**config.mk**
```make
export PLATFORM = ihp-sg13g2
export DESIGN_NAME = mem_initiator_flat
export DESIGN_NICKNAME = d
export VERILOG_FILES = /design/src/rtl/mem_initiator_if.sv /design/src/rtl/mem_initiator.sv /design/src/flat_wrapper.sv
export SDC_FILE = /design/constraint.sdc
export NUM_CORES = 1
export LEC_CHECK = 0
export ABC_AREA = 1
export ABC_CLOCK_PERIOD_IN_PS = 3600
export BUFFER_PORTS_ARGS = -buffer_cell sg13g2_buf_4
export CORE_MARGIN = 20
export CORE_UTILIZATION = 40
export DETAILED_ROUTE_END_ITERATION = 10
export GPL_TIMING_DRIVEN = 0
export PLACE_DENSITY = 0.66
export SYNTH_ARGS = -nofsm -noshare
export SYNTH_HDL_FRONTEND = slang
export SYNTH_SLANG_ARGS = --single-unit
```
**constraint.sdc**
```tcl
create_clock -name clk -period 3.6 [get_ports clk]
set_input_delay 0.54 -clock clk [delete_from_list [all_inputs] [get_ports clk]]
set_output_delay 0.54 -clock clk [all_outputs]
set_load 0.005 [all_outputs]
```
**src/rtl/mem_initiator_if.sv**
```systemverilog
// mem_initiator_if
//   Single-port data memory bus between the load/store initiator and the
//   memory block.
//
//   Signals:
//     mem_w      initiator -> memory   write strobe (one cycle per write)
//     mem_addr   initiator -> memory   word address, held between requests
//     mem_wdata  initiator -> memory   write data
//     mem_rdata  memory -> initiator   read data (echoes data after a write)
//     mem_ready  memory -> initiator   memory has settled, mem_rdata is valid
//
//   Modports:
//     master  the initiator side (drives strobe, address and write data)
//     slave   the memory side (drives read data and ready)

interface mem_initiator_if;
    logic        mem_w;
    logic [15:0] mem_addr;
    logic [15:0] mem_wdata;
    logic [15:0] mem_rdata;
    logic        mem_ready;

    modport master (
        output mem_w,
        output mem_addr,
        output mem_wdata,
        input  mem_rdata,
        input  mem_ready
    );

    modport slave (
        input  mem_w,
        input  mem_addr,
        input  mem_wdata,
        output mem_rdata,
        output mem_ready
    );
endinterface

```
**src/rtl/mem_initiator.sv**
```systemverilog
// mem_initiator
//   Bus-master front end for the single-port data memory. Takes one read or
//   write request at a time from the stack-processor load/store logic,
//   drives a one-cycle write strobe followed by a settle cycle, polls memory
//   ready and returns the read data (or the write echo) with an error flag.
//
//   Parameters:
//     ADDR_LIMIT  first invalid word address; such requests fail immediately
//                 without touching the memory bus
//     TIMEOUT     maximum number of WAIT cycles before aborting (1..255)
//
//   Ports:
//     clk         system clock, rising edge
//     rst_n       asynchronous active-low reset
//     req_valid   request present
//     req_write   1 = write, 0 = read
//     req_addr    word address
//     req_wdata   write data
//     req_ready   block can accept a request this cycle (IDLE or RESP)
//     resp_valid  one-cycle pulse, response complete
//     resp_rdata  read data or write echo (0 on error)
//     resp_err    out-of-range or timeout, valid with resp_valid
//     mem         memory bus, master side

module mem_initiator #(
    parameter logic [15:0] ADDR_LIMIT = 16'h0100,
    parameter int          TIMEOUT    = 16
) (
    input  logic              clk,
    input  logic              rst_n,

    input  logic              req_valid,
    input  logic              req_write,
    input  logic [15:0]       req_addr,
    input  logic [15:0]       req_wdata,
    output logic              req_ready,

    output logic              resp_valid,
    output logic [15:0]       resp_rdata,
    output logic              resp_err,

    mem_initiator_if.master   mem
);

    localparam logic [7:0] TIMEOUT_CNT = 8'(TIMEOUT);

    typedef enum logic [2:0] {
        IDLE,
        ISSUE,
        SETTLE,
        WAIT,
        RESP
    } state_t;

    state_t      state;
    logic        last_valid;
    logic [7:0]  wait_cnt;
    logic        accept;

    // req_ready is registered and is only high in IDLE and RESP, so a
    // request is taken exactly when both sides agree at a clock edge.
    assign accept = req_valid && req_ready;

    // Single registered FSM. last_valid records that mem_addr currently
    // points at a location the memory has settled on; a read to that same
    // address can skip the strobe/settle cycles because the memory's
    // address-change detector will not drop ready.
    always_ff @(posedge clk or negedge rst_n) begin
        if (!rst_n) begin
            state         <= IDLE;
            req_ready     <= 1'b1;
            resp_valid    <= 1'b0;
            resp_rdata    <= 16'h0000;
            resp_err      <= 1'b0;
            mem.mem_w     <= 1'b0;
            mem.mem_addr  <= 16'h0000;
            mem.mem_wdata <= 16'h0000;
            last_valid    <= 1'b0;
            wait_cnt      <= 8'h00;
        end else begin
            resp_valid <= 1'b0;

            case (state)
                // RESP accepts exactly like IDLE so transfers can run
                // back to back without an idle cycle in between.
                IDLE, RESP: begin
                    if (accept) begin
                        if (req_addr >= ADDR_LIMIT) begin
                            // Fail without disturbing the memory bus.
                            state      <= RESP;
                            resp_valid <= 1'b1;
                            resp_err   <= 1'b1;
                            resp_rdata <= 16'h0000;
                            req_ready  <= 1'b1;
                        end else begin
                            mem.mem_addr  <= req_addr;
                            mem.mem_wdata <= req_wdata;
                            mem.mem_w     <= req_write;
                            req_ready     <= 1'b0;
                            if (!req_write && last_valid && (req_addr == mem.mem_addr)) begin
                                state    <= WAIT;
                                wait_cnt <= 8'h00;
                            end else begin
                                state <= ISSUE;
                            end
                        end
                    end else begin
                        state     <= IDLE;
                        req_ready <= 1'b1;
                    end
                end

                // Strobe has been high for exactly this one cycle.
                ISSUE: begin
                    mem.mem_w <= 1'b0;
                    state     <= SETTLE;
                end

                // Ready is stale or falling here, so it is not looked at.
                SETTLE: begin
                    state    <= WAIT;
                    wait_cnt <= 8'h00;
                end

                // Poll ready; give up after TIMEOUT consecutive not-ready
                // cycles. A timeout leaves the memory state unknown, so the
                // same-address shortcut is disabled until the next success.
                WAIT: begin
                    if (mem.mem_ready) begin
                        resp_rdata <= mem.mem_rdata;
                        resp_err   <= 1'b0;
                        resp_valid <= 1'b1;
                        last_valid <= 1'b1;
                        req_ready  <= 1'b1;
                        state      <= RESP;
                    end else if ((wait_cnt + 8'd1) == TIMEOUT_CNT) begin
                        resp_rdata <= 16'h0000;
                        resp_err   <= 1'b1;
                        resp_valid <= 1'b1;
                        last_valid <= 1'b0;
                        req_ready  <= 1'b1;
                        state      <= RESP;
                    end else begin
                        wait_cnt <= wait_cnt + 8'd1;
                    end
                end

                default: begin
                    state     <= IDLE;
                    req_ready <= 1'b1;
                end
            endcase
        end
    end

endmodule

```
**src/flat_wrapper.sv**
```systemverilog
// flat-port wrapper written by rule: the top's interface ports become plain ports
module mem_initiator_flat 
#(
    parameter logic [15:0] ADDR_LIMIT = 16'h0100,
    parameter int          TIMEOUT    = 16
)
  (clk, rst_n, req_valid, req_write, req_addr, req_wdata, req_ready, resp_valid, resp_rdata, resp_err, mem_mem_w, mem_mem_addr, mem_mem_wdata, mem_mem_rdata, mem_mem_ready);
  mem_initiator_if mem_i ();
  input  logic clk;
  input  logic rst_n;
  input  logic req_valid;
  input  logic req_write;
  input  logic [15:0] req_addr;
  input  logic [15:0] req_wdata;
  output logic req_ready;
  output logic resp_valid;
  output logic [15:0] resp_rdata;
  output logic resp_err;
  output wire logic [$bits(mem_i.mem_w)-1:0] mem_mem_w;
  output wire logic [$bits(mem_i.mem_addr)-1:0] mem_mem_addr;
  output wire logic [$bits(mem_i.mem_wdata)-1:0] mem_mem_wdata;
  input wire logic [$bits(mem_i.mem_rdata)-1:0] mem_mem_rdata;
  input wire logic [$bits(mem_i.mem_ready)-1:0] mem_mem_ready;
  assign mem_mem_w = mem_i.mem_w;
  assign mem_mem_addr = mem_i.mem_addr;
  assign mem_mem_wdata = mem_i.mem_wdata;
  assign mem_i.mem_rdata = mem_mem_rdata;
  assign mem_i.mem_ready = mem_mem_ready;
  mem_initiator #(.ADDR_LIMIT(ADDR_LIMIT), .TIMEOUT(TIMEOUT)) u_core (.clk(clk), .rst_n(rst_n), .req_valid(req_valid), .req_write(req_write), .req_addr(req_addr), .req_wdata(req_wdata), .req_ready(req_ready), .resp_valid(resp_valid), .resp_rdata(resp_rdata), .resp_err(resp_err), .mem(mem_i));
endmodule
```
==> results.env, run 1 <==
PATH_DEPTH=11
SYNTHESIS.AREA_UM2=5280
PWR-SHARE-CLK_PCT=32.7
AVGROUTEDWIREPERCELL_UM=25.1
RELATIVE_AREA_CHANGE_FROM_SYNTHESIS_TO_FINAL_LAYOUT_PCT=38.8
MULTIINPUTGATEAREA_UM2=1880
POSTLAYOUTSETUPSLACKWORST_NS=1.70
PATH_MAX_FANOUT=8
TNS_NS=0
SYNTH_TOP_FLOP_CELL='dfrbpq_1'
POST_SYNTH.CELL_AREA_AVG_UM2=17.1
UNREPAIRED_SETUP_ENDPOINTS_AFTER_GLOBAL_ROUTING='no'
DRIVE_GT1_SHARE_PCT=31.6
SYNTHESIS.YOSYS.WARNINGS=1
SYNTH-SEQ-AREA-SHARE_PCT=59.4
FIRST_GLOBAL_VIAS=2636
SETUP_VIOL_COUNT_FINAL=0
TAP_CELLS=0
HTREE_NUM_LEVELS=4
POST-DP-HPWL_MM=9.22
CRIT_REQUIRED_NS=3.81
WORST_PATH_DOMINANT_CELL_FAMILY='simple AND/OR/NAND/NOR gates'
P_COMB_SHARE_PCT=6.0
NET_SWITCHING_POWER_FIGURE_mW=0.235
CLOCK-SINKS=64
POSTROUTEANTENNANETS=0
N_FILL_CELL=657
MAXIMUM_NUMBER_OF_PINS_ON_ONE_NET_BEFORE_GLOBAL_ROUTE_REPAIR=17
CRIT_PATH_END_KIND='flip-flop'
ROUTED_WL_MM=11.3
CAP_VIOLATIONS=0
WORST-SETUP-PATH-TYPE='flip-flop to flip-flop'
MAX_FANOUT_VIOLATION_COUNT=1
PLACEDINSTANCEAREA_UM2=6930
FAILING_CHECKS='fanout limit'
FF_LATCH_AREA_UM2=3140
WORST_CLOCK_SKEW_NS=0.00403
CP_SLOWEST_STAGE_DELAY_NS=0.22
SYNTH_TOP_AREA_SHARE_PCT=59.4
WORSTPATHARRIVAL_NS=2.11
FINALWEIGHTEDCONGESTION=0.544
VIA_PER_INST=5.43
COUNT_OF_STATE_ELEMENTS_AFTER_SYNTHESIS=64
DRT-METAL2-WL_MM=5.71
PORTBUFFERS=104
CTS_INSERTED_BUFFERS=17
DIE_X_UM=155
CHIPHEIGHT_UM=155
POWER.IR.VDD_WORST_uV=6810
REG2REGPATHDEPTH=11
YOSYSTOPAREACELL='dfrbpq_1'
FINAL_DESIGN_AREA_NO_FILL_UM2=7330
FIN_HOLD_WS_NS=0.288
GLOBAL_ROUTE.OVERFLOW_TOTAL=0
GLOBALROUTETOTALUTIL_PCT=6.68
MIN-DELAY-PATH-CLASS='flip-flop to flip-flop'
CTS_RESIZED=0
FINAL-HOLD-VIOLATION-COUNT=0
CORE_REGION_AREA_UM2=12600
TIMING.CRITICAL_PATH.SLOWEST_STAGE_CELL='dfrbpq_1'
FINALCOREUTILIZATION_PCT=58.3
FINISH.NET_COUNT=505
P_INT_mW=1.37
WORST-PATH-BUF-INV=3
TIMING_WORST_SLEW_PIN_VALUE_NS=0.234
DIE_AREA_UM2=24000
FINAL.PERIOD_UTILIZATION_PCT=52.8
METAL3ROUTEDLENGTH_MM=5.42
MAXCLOCKFREQUENCY_MHz=526
CELL_AREA_POWER_DENSITY_nW_PER_UM2=219
FINAL_PERIOD_MINUS_WORST_SETUP_SLACK_NS=1.90
TRITONCTS='built'
HOLD_PATH_DEPTH=2
OUTCOME='finished with violations'
CLK_PIN_SLEW_NS=0.03
SYNTH_CELL_TYPE_COUNT=24
GRT_FIRST_PASS_WIRELENGTH_MM=17.4
FLOORPLAN.ROWS=29
HOLD_BUFFERS_POST_CTS=0
VIA_COUNT=2442
INITIAL_CORE_UTIL_PCT=42.0
DP_WORST_SETUP_SLACK_NS=1.60
ANTENNA_FOUND_INITIAL=0
SYN_INST=309
DRT_ITER0_DRC=71
SETUP.WORST_PATH.START_CLASS='flip-flop'
MAXUSEDROUTINGLAYER='Metal5'
SYNTH_NETS=362
PATH_CELLS='nand3_1 -> nor3_2 -> nand4_1 -> nand3_1 -> nand3_1 -> nand2_2 -> buf_1 -> buf_8 -> buf_1 -> nand2_2 -> nand2_2'
IOS=105
DIODES=0
STATIC-LEAKAGE-POWER_nW=387
FINAL_MAX_SLEW_VIOL_COUNT=0
CTSLONGESTPATHBUFFERS=2
YOSYS-TOP-CELLS-AREA='dfrbpq_1 (59%), nand2_1 (10%), mux2_1 (5.8%)'
WORST_SLEW_MARGIN_REL_PCT=90.7
SUM_OF_METAL4_WIRE_SEGMENT_LENGTHS_AFTER_DETAILED_ROUTING_UM=146
POST_CTS.REPAIR.SETUP_BUFFERS=0
SEQUENTIALPOWERSHARE_PCT=61.4
SWITCHING_SHARE_PCT=14.7
WORST_SKEW_PAIR.LATE_LATENCY_NS=0.33
DETAILEDROUTE.FIRSTPASSITERATIONCOUNT=4
CLOCK-ROOT-BUFFER='buf_4'
REMAINING_DRC_ERRORS=0
-- stage by stage --
| stage | power [mW] | std cells |
|---|---|---|
| 2_1_floorplan | 1.02 | 309 |
| 3_3_place_gp | 1.09 | 413 |
| 3_5_place_dp | 1.09 | 433 |
| 4_1_cts | 1.62 | 450 |
| 5_1_grt | 1.66 | 450 |
| 6_report | 1.60 | 450 |
-- synth_stat cells, drive strengths merged, types with 5 or more instances --
cell,count
inv,37
nor3,9
mux2,17
dfrbpq,64
a22oi,5
nor2b,7
nor2,34
buf,6
nand3,15
o21ai,10
nand2,90
-- cells by family (layout without fill, tap and decap cells) --
group	count (synthesis)	in the layout	synth area share (%)
buf+inv	43	184	4.95
xor+xnor	2	2	0.550
flops	64	64	59.4
compound gates	20	20	3.88
mux	17	17	5.84
simple gates	163	163	25.4
-- tightest hold or removal path: stages, from the launching register on --
cell and delay [ns]:
dfrbpq_1 0.18, nand2_1 0.04, nand2_1 0.04
-- routing by layer --
metal / GRT usage [%] / vias up
Metal3: 11.0 / 34
Metal1: - / 1321
Metal2: 16.3 / 1085
Metal4: 0.0385 / 2
Metal5: 0 / -
-- registers in the layout, indices dropped and copies added, names as in the netlist --
name / flops
u_core.mem.mem_addr: 16
u_core.mem.mem_wdata: 16
u_core.resp_rdata: 16
u_core.wait_cnt: 8
u_core.state: 3
u_core.last_valid: 1
u_core.mem.mem_w: 1
u_core.req_ready: 1
u_core.resp_err: 1
u_core.resp_valid: 1
-- area by class of cell --
cell class                      instances  area share (%)
Buffer                                  6           0.817
Timing Repair Buffer                  124            22.6
Clock buffer                           17            5.35
Inverter                               37            2.75
Multi-Input combinational cell        202            25.7
Sequential cell                        64            42.8
-- layout by cell type (no fill, tap or decap), types with 10 or more instances in the layout --
cell type | synthesis | layout
dfrbpq_1 | 64 | 64
nand3_1 | 15 | 15
mux2_1 | 17 | 17
nor2_1 | 33 | 33
nand2_1 | 73 | 73
buf_1 | 5 | 25
nand2_2 | 17 | 17
inv_1 | 37 | 37
o21ai_1 | 10 | 10
buf_8 | 1 | 17
buf_4 | 0 | 105
-- final timing paths --
kind	from	to	slack, ns
setup / recovery	u_core.wait_cnt[0]	u_core.resp_rdata[5]	1.70
hold / removal	u_core.resp_rdata[13]	u_core.resp_rdata[13]	0.29
setup reg to reg	u_core.wait_cnt[0]	u_core.resp_rdata[5]	1.70
hold reg to reg	u_core.resp_rdata[13]	u_core.resp_rdata[13]	0.29
max in group asynchronous	rst_n	u_core.mem.mem_wdata[13]	2.51
min in group asynchronous	rst_n	u_core.mem.mem_addr[3]	0.54
-- power by group through the flow --
stage / combinational (mW) / sequential, mW / clock (mW)
finish: 0.0955 / 0.984 / 0.524
global route: 0.105 / 0.985 / 0.565
CTS: 0.0974 / 0.984 / 0.537
detailed placement: 0.0970 / 0.993 / 0
global placement: 0.0927 / 0.993 / 0
floorplan: 0.0237 / 0.992 / 0
Power figures use the tool's default switching activity.
==> run 2: changes to the inputs <==
ABC_AREA = 0   (was 1)
ABC_CLOCK_PERIOD_IN_PS = 2000   (was 3600)
PLACE_DENSITY = 0.67   (was 0.66)
clock period = 2 ns   (was 3.6 ns; I/O delays follow)
==> run 2 against run 1 <==
- the run still ends with fanout limit unresolved
- combinational power grew to 6.6 times the previous value
- setup slack lost 1.4 ns
- die area shrank 3.0%
- power grew 130%
- via count shrank 12%
- clock skew grew 0.00055 ns
- fmax grew 14%
- sequential power grew 120%
- critical path type unchanged
- critical endpoint is now u_core.resp_rdata[3]
- largest power group unchanged
- highest routed layer is now Metal4
==> results.env, run 2 <==
VIA_COUNT=2159  # -12%
YOSYS-TOP-CELLS-AREA='dfrbpq_1 (62%), mux2_1 (8.6%), xnor2_1 (5.4%)'
YOSYSTOPAREACELL='dfrbpq_1'
UNREPAIRED_SETUP_ENDPOINTS_AFTER_GLOBAL_ROUTING='no'
P_INT_mW=3.03  # +120%
SYNTH_NETS=292  # -19%
SYNTHESIS.AREA_UM2=5070  # -4.1%
FINAL.PERIOD_UTILIZATION_PCT=83.5  # +31 points
STATIC-LEAKAGE-POWER_nW=383  # -1.1%
CRIT_PATH_END_KIND='flip-flop'
POST-DP-HPWL_MM=8.93  # -3.1%
FINISH.NET_COUNT=434  # -14%
DETAILEDROUTE.FIRSTPASSITERATIONCOUNT=4  # unchanged
FINAL_MAX_SLEW_VIOL_COUNT=0  # unchanged
DRIVE_GT1_SHARE_PCT=33.5  # +2.0 points
CORE_REGION_AREA_UM2=12300  # -2.1%
CELL_AREA_POWER_DENSITY_nW_PER_UM2=527  # +140%
DRT_ITER0_DRC=65  # -8.5%
REG2REGPATHDEPTH=9  # -2
R2R_SLACK_NS=0.33  # -1.37 ns
WORST_CLOCK_SKEW_NS=0.00459  # +0.000555 ns
FF_LATCH_AREA_UM2=3140  # unchanged
POSTROUTEANTENNANETS=0  # unchanged
POWER.IR.VDD_WORST_uV=5780  # -15%
FINALWEIGHTEDCONGESTION=0.531  # -2.4%
TAP_CELLS=0  # unchanged
SYN_INST=239  # -23%
HOLD_BUFFERS_POST_CTS=0  # unchanged
ROUTED_WL_MM=10.9  # -3.2%
FINAL_PERIOD_MINUS_WORST_SETUP_SLACK_NS=1.67  # -0.230 ns
SEQUENTIALPOWERSHARE_PCT=58.1  # -3.3 points
PLACEDINSTANCEAREA_UM2=6710  # -3.2%
CRIT_REQUIRED_NS=2.21  # -1.60 ns
OUTCOME='finished with violations'
FIRST_GLOBAL_VIAS=2335  # -11%
FINALCOREUTILIZATION_PCT=57.7  # -0.55 points
LAYOUT.CELLS.MOST_COMMON='buf_4'
DIE_AREA_UM2=23300  # -3.0%
PORTBUFFERS=104  # unchanged
COUNT_OF_STATE_ELEMENTS_AFTER_SYNTHESIS=64  # unchanged
MIN-DELAY-PATH-CLASS='input pin to flip-flop'
CLOCK-SINKS=64  # unchanged
WORSTPATHARRIVAL_NS=1.88  # -0.23 ns
MOSTFREQUENTLAYOUTCELLS='buf_4 (108), dfrbpq_1 (64), inv_1 (28), buf_1 (24), mux2_1 (24)'
GRT_FIRST_PASS_WIRELENGTH_MM=16.9  # -3.3%
CLOCK-ROOT-BUFFER='buf_4'
FINAL_DESIGN_AREA_NO_FILL_UM2=7110  # -3.0%
CTSLONGESTPATHBUFFERS=2  # unchanged
MIN_DELAY_WORST_ENDPOINT='u_core.resp_rdata[14]'
NETLIST_TOP_CELLS_COUNT='dfrbpq_1 (64), inv_1 (28), mux2_1 (24)'
PATH_MAX_FANOUT=8  # unchanged
HTREE_NUM_LEVELS=4  # unchanged
SYNTH-SEQ-AREA-SHARE_PCT=61.9  # +2.5 points
WORST_SLEW_MARGIN_REL_PCT=83.8  # -6.9 points
ANTENNA_FOUND_INITIAL=0  # unchanged
DESIGN_POWER_TOTAL_mW=3.75  # +130%
TNS_NS=0  # unchanged
MAIN_COMBINATIONAL_CELL_FAMILY_BY_AREA_AFTER_SYNTHESIS='simple AND/OR/NAND/NOR gates'
HP-START='mem_mem_rdata[14]'
WORST-SETUP-PATH-TYPE='flip-flop to flip-flop'
CRITICAL_PATH.REG2REG.STARTPOINT='u_core.wait_cnt[4]'
SYNTHXORXNORAREAFRAC_PCT=6.02  # +5.5 points
SYNTH_MOST_COMMON_CELL='dfrbpq_1'
SYNTH_CELL_TYPE_COUNT=25  # +4.2%
SYNTH_COMPOUND_GATE_AREA_SHARE_PCT=8.91  # +5.0 points
N_FILL_CELL=644  # -2.0%
MAXIMUM_NUMBER_OF_PINS_ON_ONE_NET_BEFORE_GLOBAL_ROUTE_REPAIR=17  # unchanged
CAP_VIOLATIONS=0  # unchanged
P_COMB_SHARE_PCT=16.9  # +11 points
TRITONCTS='built'
POST_SYNTH.CELL_AREA_AVG_UM2=21.2  # +24%
TIMING_WORST_SLEW_PIN_VALUE_NS=0.407  # +0.173 ns
RR_ENDPOINT='u_core.resp_rdata[3]'
POST_LAYOUT_NONFILLER_INSTANCES=379  # -16%
POST_CTS.REPAIR.SETUP_BUFFERS=0  # unchanged
RELATIVE_AREA_CHANGE_FROM_SYNTHESIS_TO_FINAL_LAYOUT_PCT=40.3
CLK_PIN_SLEW_NS=0.03  # about the same
DIODES=0  # unchanged
YOSYS-MUX-AREA-FRACTION_PCT=8.60  # +2.8 points
SIMPLE_LOGIC_CELL_FRACTION_OF_THE_SYNTHESIZED_AREA_PCT=9.99  # -15 points
MULTIINPUTGATEAREA_UM2=1700  # -9.8%
MAXCLOCKFREQUENCY_MHz=599  # +14%
HOLD_PATH_DEPTH=3  # +1
REMAINING_DRC_ERRORS=0  # unchanged
SETUP_VIOL_COUNT_FINAL=0  # unchanged
FLOORPLAN.ROWS=29  # unchanged
TOP_REGS='u_core.mem.mem_addr x16, u_core.mem.mem_wdata x16, u_core.resp_rdata x16'
CTS_RESIZED=0  # unchanged
VIA_PER_INST=5.70  # +5.0%
INITIAL_CORE_UTIL_PCT=41.1  # -0.84 points
GLOBAL_ROUTE.OVERFLOW_TOTAL=0  # unchanged
MAX_FANOUT_VIOLATION_COUNT=1  # unchanged
NET_SWITCHING_POWER_FIGURE_mW=0.713  # +200%
IOS=105  # unchanged
PWR-SHARE-CLK_PCT=25.0  # -7.7 points
SYNTH_TOP_AREA_SHARE_PCT=61.9  # +2.5 points
AVGROUTEDWIREPERCELL_UM=28.8  # +15%
DIE_X_UM=153  # -1.5%
GLOBALROUTETOTALUTIL_PCT=6.66  # -0.017 points
WORST_SKEW_PAIR.LATE_LATENCY_NS=0.33  # about the same
FAILING_CHECKS='fanout limit'
SYNTH_TOP_FLOP_CELL='dfrbpq_1'
SUM_OF_METAL4_WIRE_SEGMENT_LENGTHS_AFTER_DETAILED_ROUTING_UM=52  # -64%
FINAL-HOLD-VIOLATION-COUNT=0  # unchanged
PLACE.DETAILED.INSTANCES=362  # -16%
DRT-METAL2-WL_MM=6.41  # +12%
SWITCHING_SHARE_PCT=19.0  # +4.4 points
CHIPHEIGHT_UM=153  # -1.5%
METAL3ROUTEDLENGTH_MM=4.45  # -18%
SETUP.WORST_PATH.START_CLASS='flip-flop'
CTS_INSERTED_BUFFERS=17  # unchanged
SYNTHESIS.YOSYS.WARNINGS=1  # unchanged
run 2: cells by family (layout without fill, tap and decap cells):
kind of cell    Yosys count  after routing
simple gates             52             52
mux                      24             24
flops                    64             64
compound gates           42             42
buf+inv                  36            176
xor+xnor                 21             21
run 2: worst max-delay path by stage:
stage	startpoint	to	slack (ns)
2_1_floorplan	req_addr[15]	u_core.wait_cnt[1]	0.74
6_report	u_core.wait_cnt[4]	u_core.resp_rdata[3]	0.33
3_5_place_dp	req_addr[8]	u_core.wait_cnt[5]	0.25
5_1_grt	u_core.wait_cnt[4]	u_core.resp_rdata[1]	0.22
3_3_place_gp	req_addr[8]	u_core.wait_cnt[7]	0.43
4_1_cts	u_core.wait_cnt[4]	u_core.resp_rdata[1]	0.34
run 2: area by class of cell:
class                      instances  area share [%]
timing repair buffer             123            23.2
clock buffer                      17            5.52
buffer                             8            1.12
multi-input combinational        139            23.9
inverter                          28            2.15
sequential                        64            44.1
run 2: worst max-delay path, stage by stage, from the launching register on:
cell,delay [ns]
dfrbpq_1,0.21
nor4_1,0.38
a21o_1,0.20
a22oi_1,0.07
buf_4,0.10
buf_1,0.16
buf_4,0.12
buf_1,0.14
a22oi_1,0.12
inv_1,0.04
run 2: stage by stage:
| stage | hold WS, ns | worst slack [ns] |
|---|---|---|
| global route | 0.123 | 0.221 |
| CTS | 0.134 | 0.336 |
| global placement | 0.282 | 0.428 |
| detailed placement | 0.297 | 0.250 |
| finish | 0.147 | 0.331 |
| floorplan | 0.275 | 0.738 |
run 2: per-layer routing:
| metal | vias to the layer above | global-route usage (%) | part of all wire, % |
|---|---|---|---|
| Metal5 | - | 0 | 0 |
| Metal4 | 0 | 0 | 0.48 |
| Metal3 | 14 | 9.66 | 41 |
| Metal2 | 991 | 18.0 | 59 |
| Metal1 | 1154 | - | - |
run 2: power by group through the flow:
| stage | sequential [mW] | clock, mW | combinational (mW) |
|---|---|---|---|
| floorplan | 2.17 | 0 | 0.256 |
| global placement | 2.19 | 0 | 0.618 |
| detailed placement | 2.19 | 0 | 0.647 |
| CTS | 2.18 | 0.959 | 0.649 |
| global route | 2.19 | 1.01 | 0.701 |
| finish | 2.17 | 0.936 | 0.635 |
==> run 3: changes to the inputs <==
ABC_CLOCK_PERIOD_IN_PS = 1500   (was 2000)
PLACE_DENSITY = 0.69   (was 0.67)
clock period = 1.5 ns   (was 2 ns; I/O delays follow)
==> run 3 against run 2 <==
- the run still ends with fanout limit unresolved
- critical path depth did not move
- non-clock buffer count rose by 3
- sequential share of layout area fell by 0.30 points
- routed wire length rose by 1.5%
- first-iteration DRC count rose by 18%
- clock skew barely moved
- hold slack got worse by 0.069 ns
- sequential cell count did not move
- fmax rose by 19%
- via count fell by 0.28%
- critical endpoint is now u_core.resp_rdata[2]
- largest power group unchanged
==> results.env, run 3 (synthesized netlist as in run 2, its figures left out) <==
OUTCOME='finished with violations'
FAILING_CHECKS='fanout limit'
POST-DP-HPWL_MM=8.95  # +0.21%
PATH_MAX_FANOUT=8  # unchanged
DETAILEDROUTE.FIRSTPASSITERATIONCOUNT=4  # unchanged
P_COMB_SHARE_PCT=17.4  # +0.5 points
FINAL_DESIGN_AREA_NO_FILL_UM2=7150  # +0.69%
CAP_VIOLATIONS=0  # unchanged
DIE_X_UM=153  # unchanged
PORTBUFFERS=104  # unchanged
CRIT_PATH_END_KIND='flip-flop'
AVGROUTEDWIREPERCELL_UM=29.0  # +0.71%
WORST_SKEW_PAIR.LATE_LATENCY_NS=0.33  # about the same
MAXIMUM_NUMBER_OF_PINS_ON_ONE_NET_BEFORE_GLOBAL_ROUTE_REPAIR=17  # unchanged
TAP_CELLS=0  # unchanged
VIA_COUNT=2153  # -0.28%
POSTROUTEANTENNANETS=0  # unchanged
CLK_PIN_SLEW_NS=0.03  # about the same
SETUP.WORST_PATH.START_CLASS='flip-flop'
DIE_AREA_UM2=23300  # unchanged
WORST_CLOCK_SKEW_NS=0.00472  # +0.000130 ns
DIODES=0  # unchanged
CORE_REGION_AREA_UM2=12300  # unchanged
LAYOUT.CELLS.MOST_COMMON='buf_4'
FLOORPLAN.ROWS=29  # unchanged
FINAL.PERIOD_UTILIZATION_PCT=93.5  # +10 points
FINAL_MAX_SLEW_VIOL_COUNT=0  # unchanged
ANTENNA_FOUND_INITIAL=0  # unchanged
MIN-DELAY-PATH-CLASS='input pin to flip-flop'
FIRST_GLOBAL_VIAS=2378  # +1.8%
PLACE.DETAILED.INSTANCES=361  # -0.28%
NET_SWITCHING_POWER_FIGURE_mW=0.960  # +35%
CELL_AREA_POWER_DENSITY_nW_PER_UM2=702  # +33%
GRT_FIRST_PASS_WIRELENGTH_MM=17.1  # +1.1%
WORST_SLEW_MARGIN_REL_PCT=89.5  # +5.8 points
SWITCHING_SHARE_PCT=19.1  # +0.089 points
FINALWEIGHTEDCONGESTION=0.547  # +3.0%
REMAINING_DRC_ERRORS=0  # unchanged
INITIAL_CORE_UTIL_PCT=41.1  # unchanged
ROUTED_WL_MM=11.1  # +1.5%
PWR-SHARE-CLK_PCT=24.9  # about the same
RELATIVE_AREA_CHANGE_FROM_SYNTHESIS_TO_FINAL_LAYOUT_PCT=41.2
DRIVE_GT1_SHARE_PCT=35.1  # +1.6 points
POSTLAYOUTSETUPSLACKWORST_NS=0.0978  # -0.233 ns
POST_LAYOUT_NONFILLER_INSTANCES=382  # +0.79%
IOS=105  # unchanged
WORSTPATHARRIVAL_NS=1.61  # -0.27 ns
DRT_ITER0_DRC=77  # +18%
P_INT_mW=4.06  # +34%
CTSLONGESTPATHBUFFERS=2  # unchanged
DP_WORST_SETUP_SLACK_NS=-0.162  # -0.412 ns
TIMING_WORST_SLEW_PIN_VALUE_NS=0.262  # -0.144 ns
FINAL_PERIOD_MINUS_WORST_SETUP_SLACK_NS=1.40  # -0.267 ns
MAXCLOCKFREQUENCY_MHz=713  # +19%
SEQUENTIALPOWERSHARE_PCT=57.7  # -0.4 points
CTS_INSERTED_BUFFERS=17  # unchanged
SETUP_VIOL_COUNT_FINAL=0  # unchanged
GLOBAL_ROUTE.OVERFLOW_TOTAL=0  # unchanged
TRITONCTS='built'
TOP_REGS='u_core.mem.mem_addr x16, u_core.mem.mem_wdata x16, u_core.resp_rdata x16'
PATH_CELLS='nor4_2 -> a21o_1 -> a22oi_1 -> buf_4 -> buf_2 -> buf_4 -> buf_2 -> a22oi_1 -> inv_1'
CHIPHEIGHT_UM=153  # unchanged
VIA_PER_INST=5.64  # -1.1%
HTREE_NUM_LEVELS=4  # unchanged
GLOBALROUTETOTALUTIL_PCT=6.72  # +0.051 points
CP_SLOWEST_STAGE_DELAY_NS=0.25  # -0.13 ns
CLOCK-ROOT-BUFFER='buf_4'
TIMING.CRITICAL_PATH.SLOWEST_STAGE_CELL='nor4_2'
PLACEDINSTANCEAREA_UM2=6710  # -0.11%
FINAL-HOLD-VIOLATION-COUNT=0  # unchanged
WORST-SETUP-PATH-TYPE='flip-flop to flip-flop'
FINISH.NET_COUNT=437  # +0.69%
MAX_FANOUT_VIOLATION_COUNT=1  # unchanged
CLOCK-SINKS=64  # unchanged
POWER.IR.VDD_WORST_uV=9430  # +63%
MOSTFREQUENTLAYOUTCELLS='buf_4 (109), dfrbpq_1 (64), inv_1 (28), mux2_1 (24), buf_1 (21)'
STATIC-LEAKAGE-POWER_nW=379  # -0.86%
CRIT_REQUIRED_NS=1.71  # -0.50 ns
-- run 3: metal layers --
layer / wire (µm) / GRT usage (%)
Metal2: 6560 / 18.2
Metal3: 4450 / 9.73
Metal4: 76 / 0
Metal5: 0 / 0
-- run 3: through the flow --
step                utilization (%)  TNS [ns]  total power, mW  hold slack (ns)
finish                         58.1         0             5.02           0.0777
CTS                            57.9         0             5.05           0.0605
global placement               53.4         0             3.74            0.282
detailed placement             54.5     -2.17             3.78            0.290
floorplan                         -         0             3.23            0.275
global route                   58.1   -0.0563             5.23           0.0596
-- run 3: path summary, 6_finish.rpt --
check | from | to | slack (ns) | depth (start not counted)
setup / recovery | u_core.wait_cnt[5] | u_core.resp_rdata[2] | 0.1 | 9
hold / removal | mem_mem_rdata[11] | u_core.resp_rdata[11] | 0.08 | 3
max in group asynchronous | rst_n | u_core.mem.mem_wdata[14] | 0.76 | 4
hold reg to reg | u_core.mem.mem_addr[12] | u_core.mem.mem_addr[12] | 0.30 | 1
min in group asynchronous | rst_n | u_core.wait_cnt[7] | 0.24 | 2
setup reg to reg | u_core.wait_cnt[5] | u_core.resp_rdata[2] | 0.1 | 9
-- run 3: area by class of cell --
type / instances / area (µm²)
fill: 648 / 5160
sequential: 64 / 3140
multi-input combinational: 139 / 1710
timing repair buffer: 126 / 1690
clock buffer: 17 / 392
inverter: 28 / 152
buffer: 8 / 79.8
-- run 3: what timing repair did --
| item | in CTS | in global routing |
|---|---|---|
| pin swaps | 1 | 1 |
| hold buffers | 0 | 0 |
| gates resized for setup | 2 | 4 |
| setup buffers | 1 | 3 |
| setup endpoints to repair | 14 | 25 |
-- run 3: power by group through the flow --
stage	Combinational [mW]	Sequential (mW)	Clock, mW
finish	0.874	2.90	1.25
global route	0.967	2.92	1.34
CTS	0.878	2.90	1.27
detailed placement	0.867	2.92	0
global placement	0.821	2.91	0
floorplan	0.341	2.89	0
-- run 3: critical path, delay by kind of cell (launching register included) --
family | cells | cell delay, ns
AO/OA/AOI/OAI | 3 | 0.35
buffers and inverters | 5 | 0.47
flip-flops | 1 | 0.21
AND/OR/NAND/NOR | 1 | 0.25
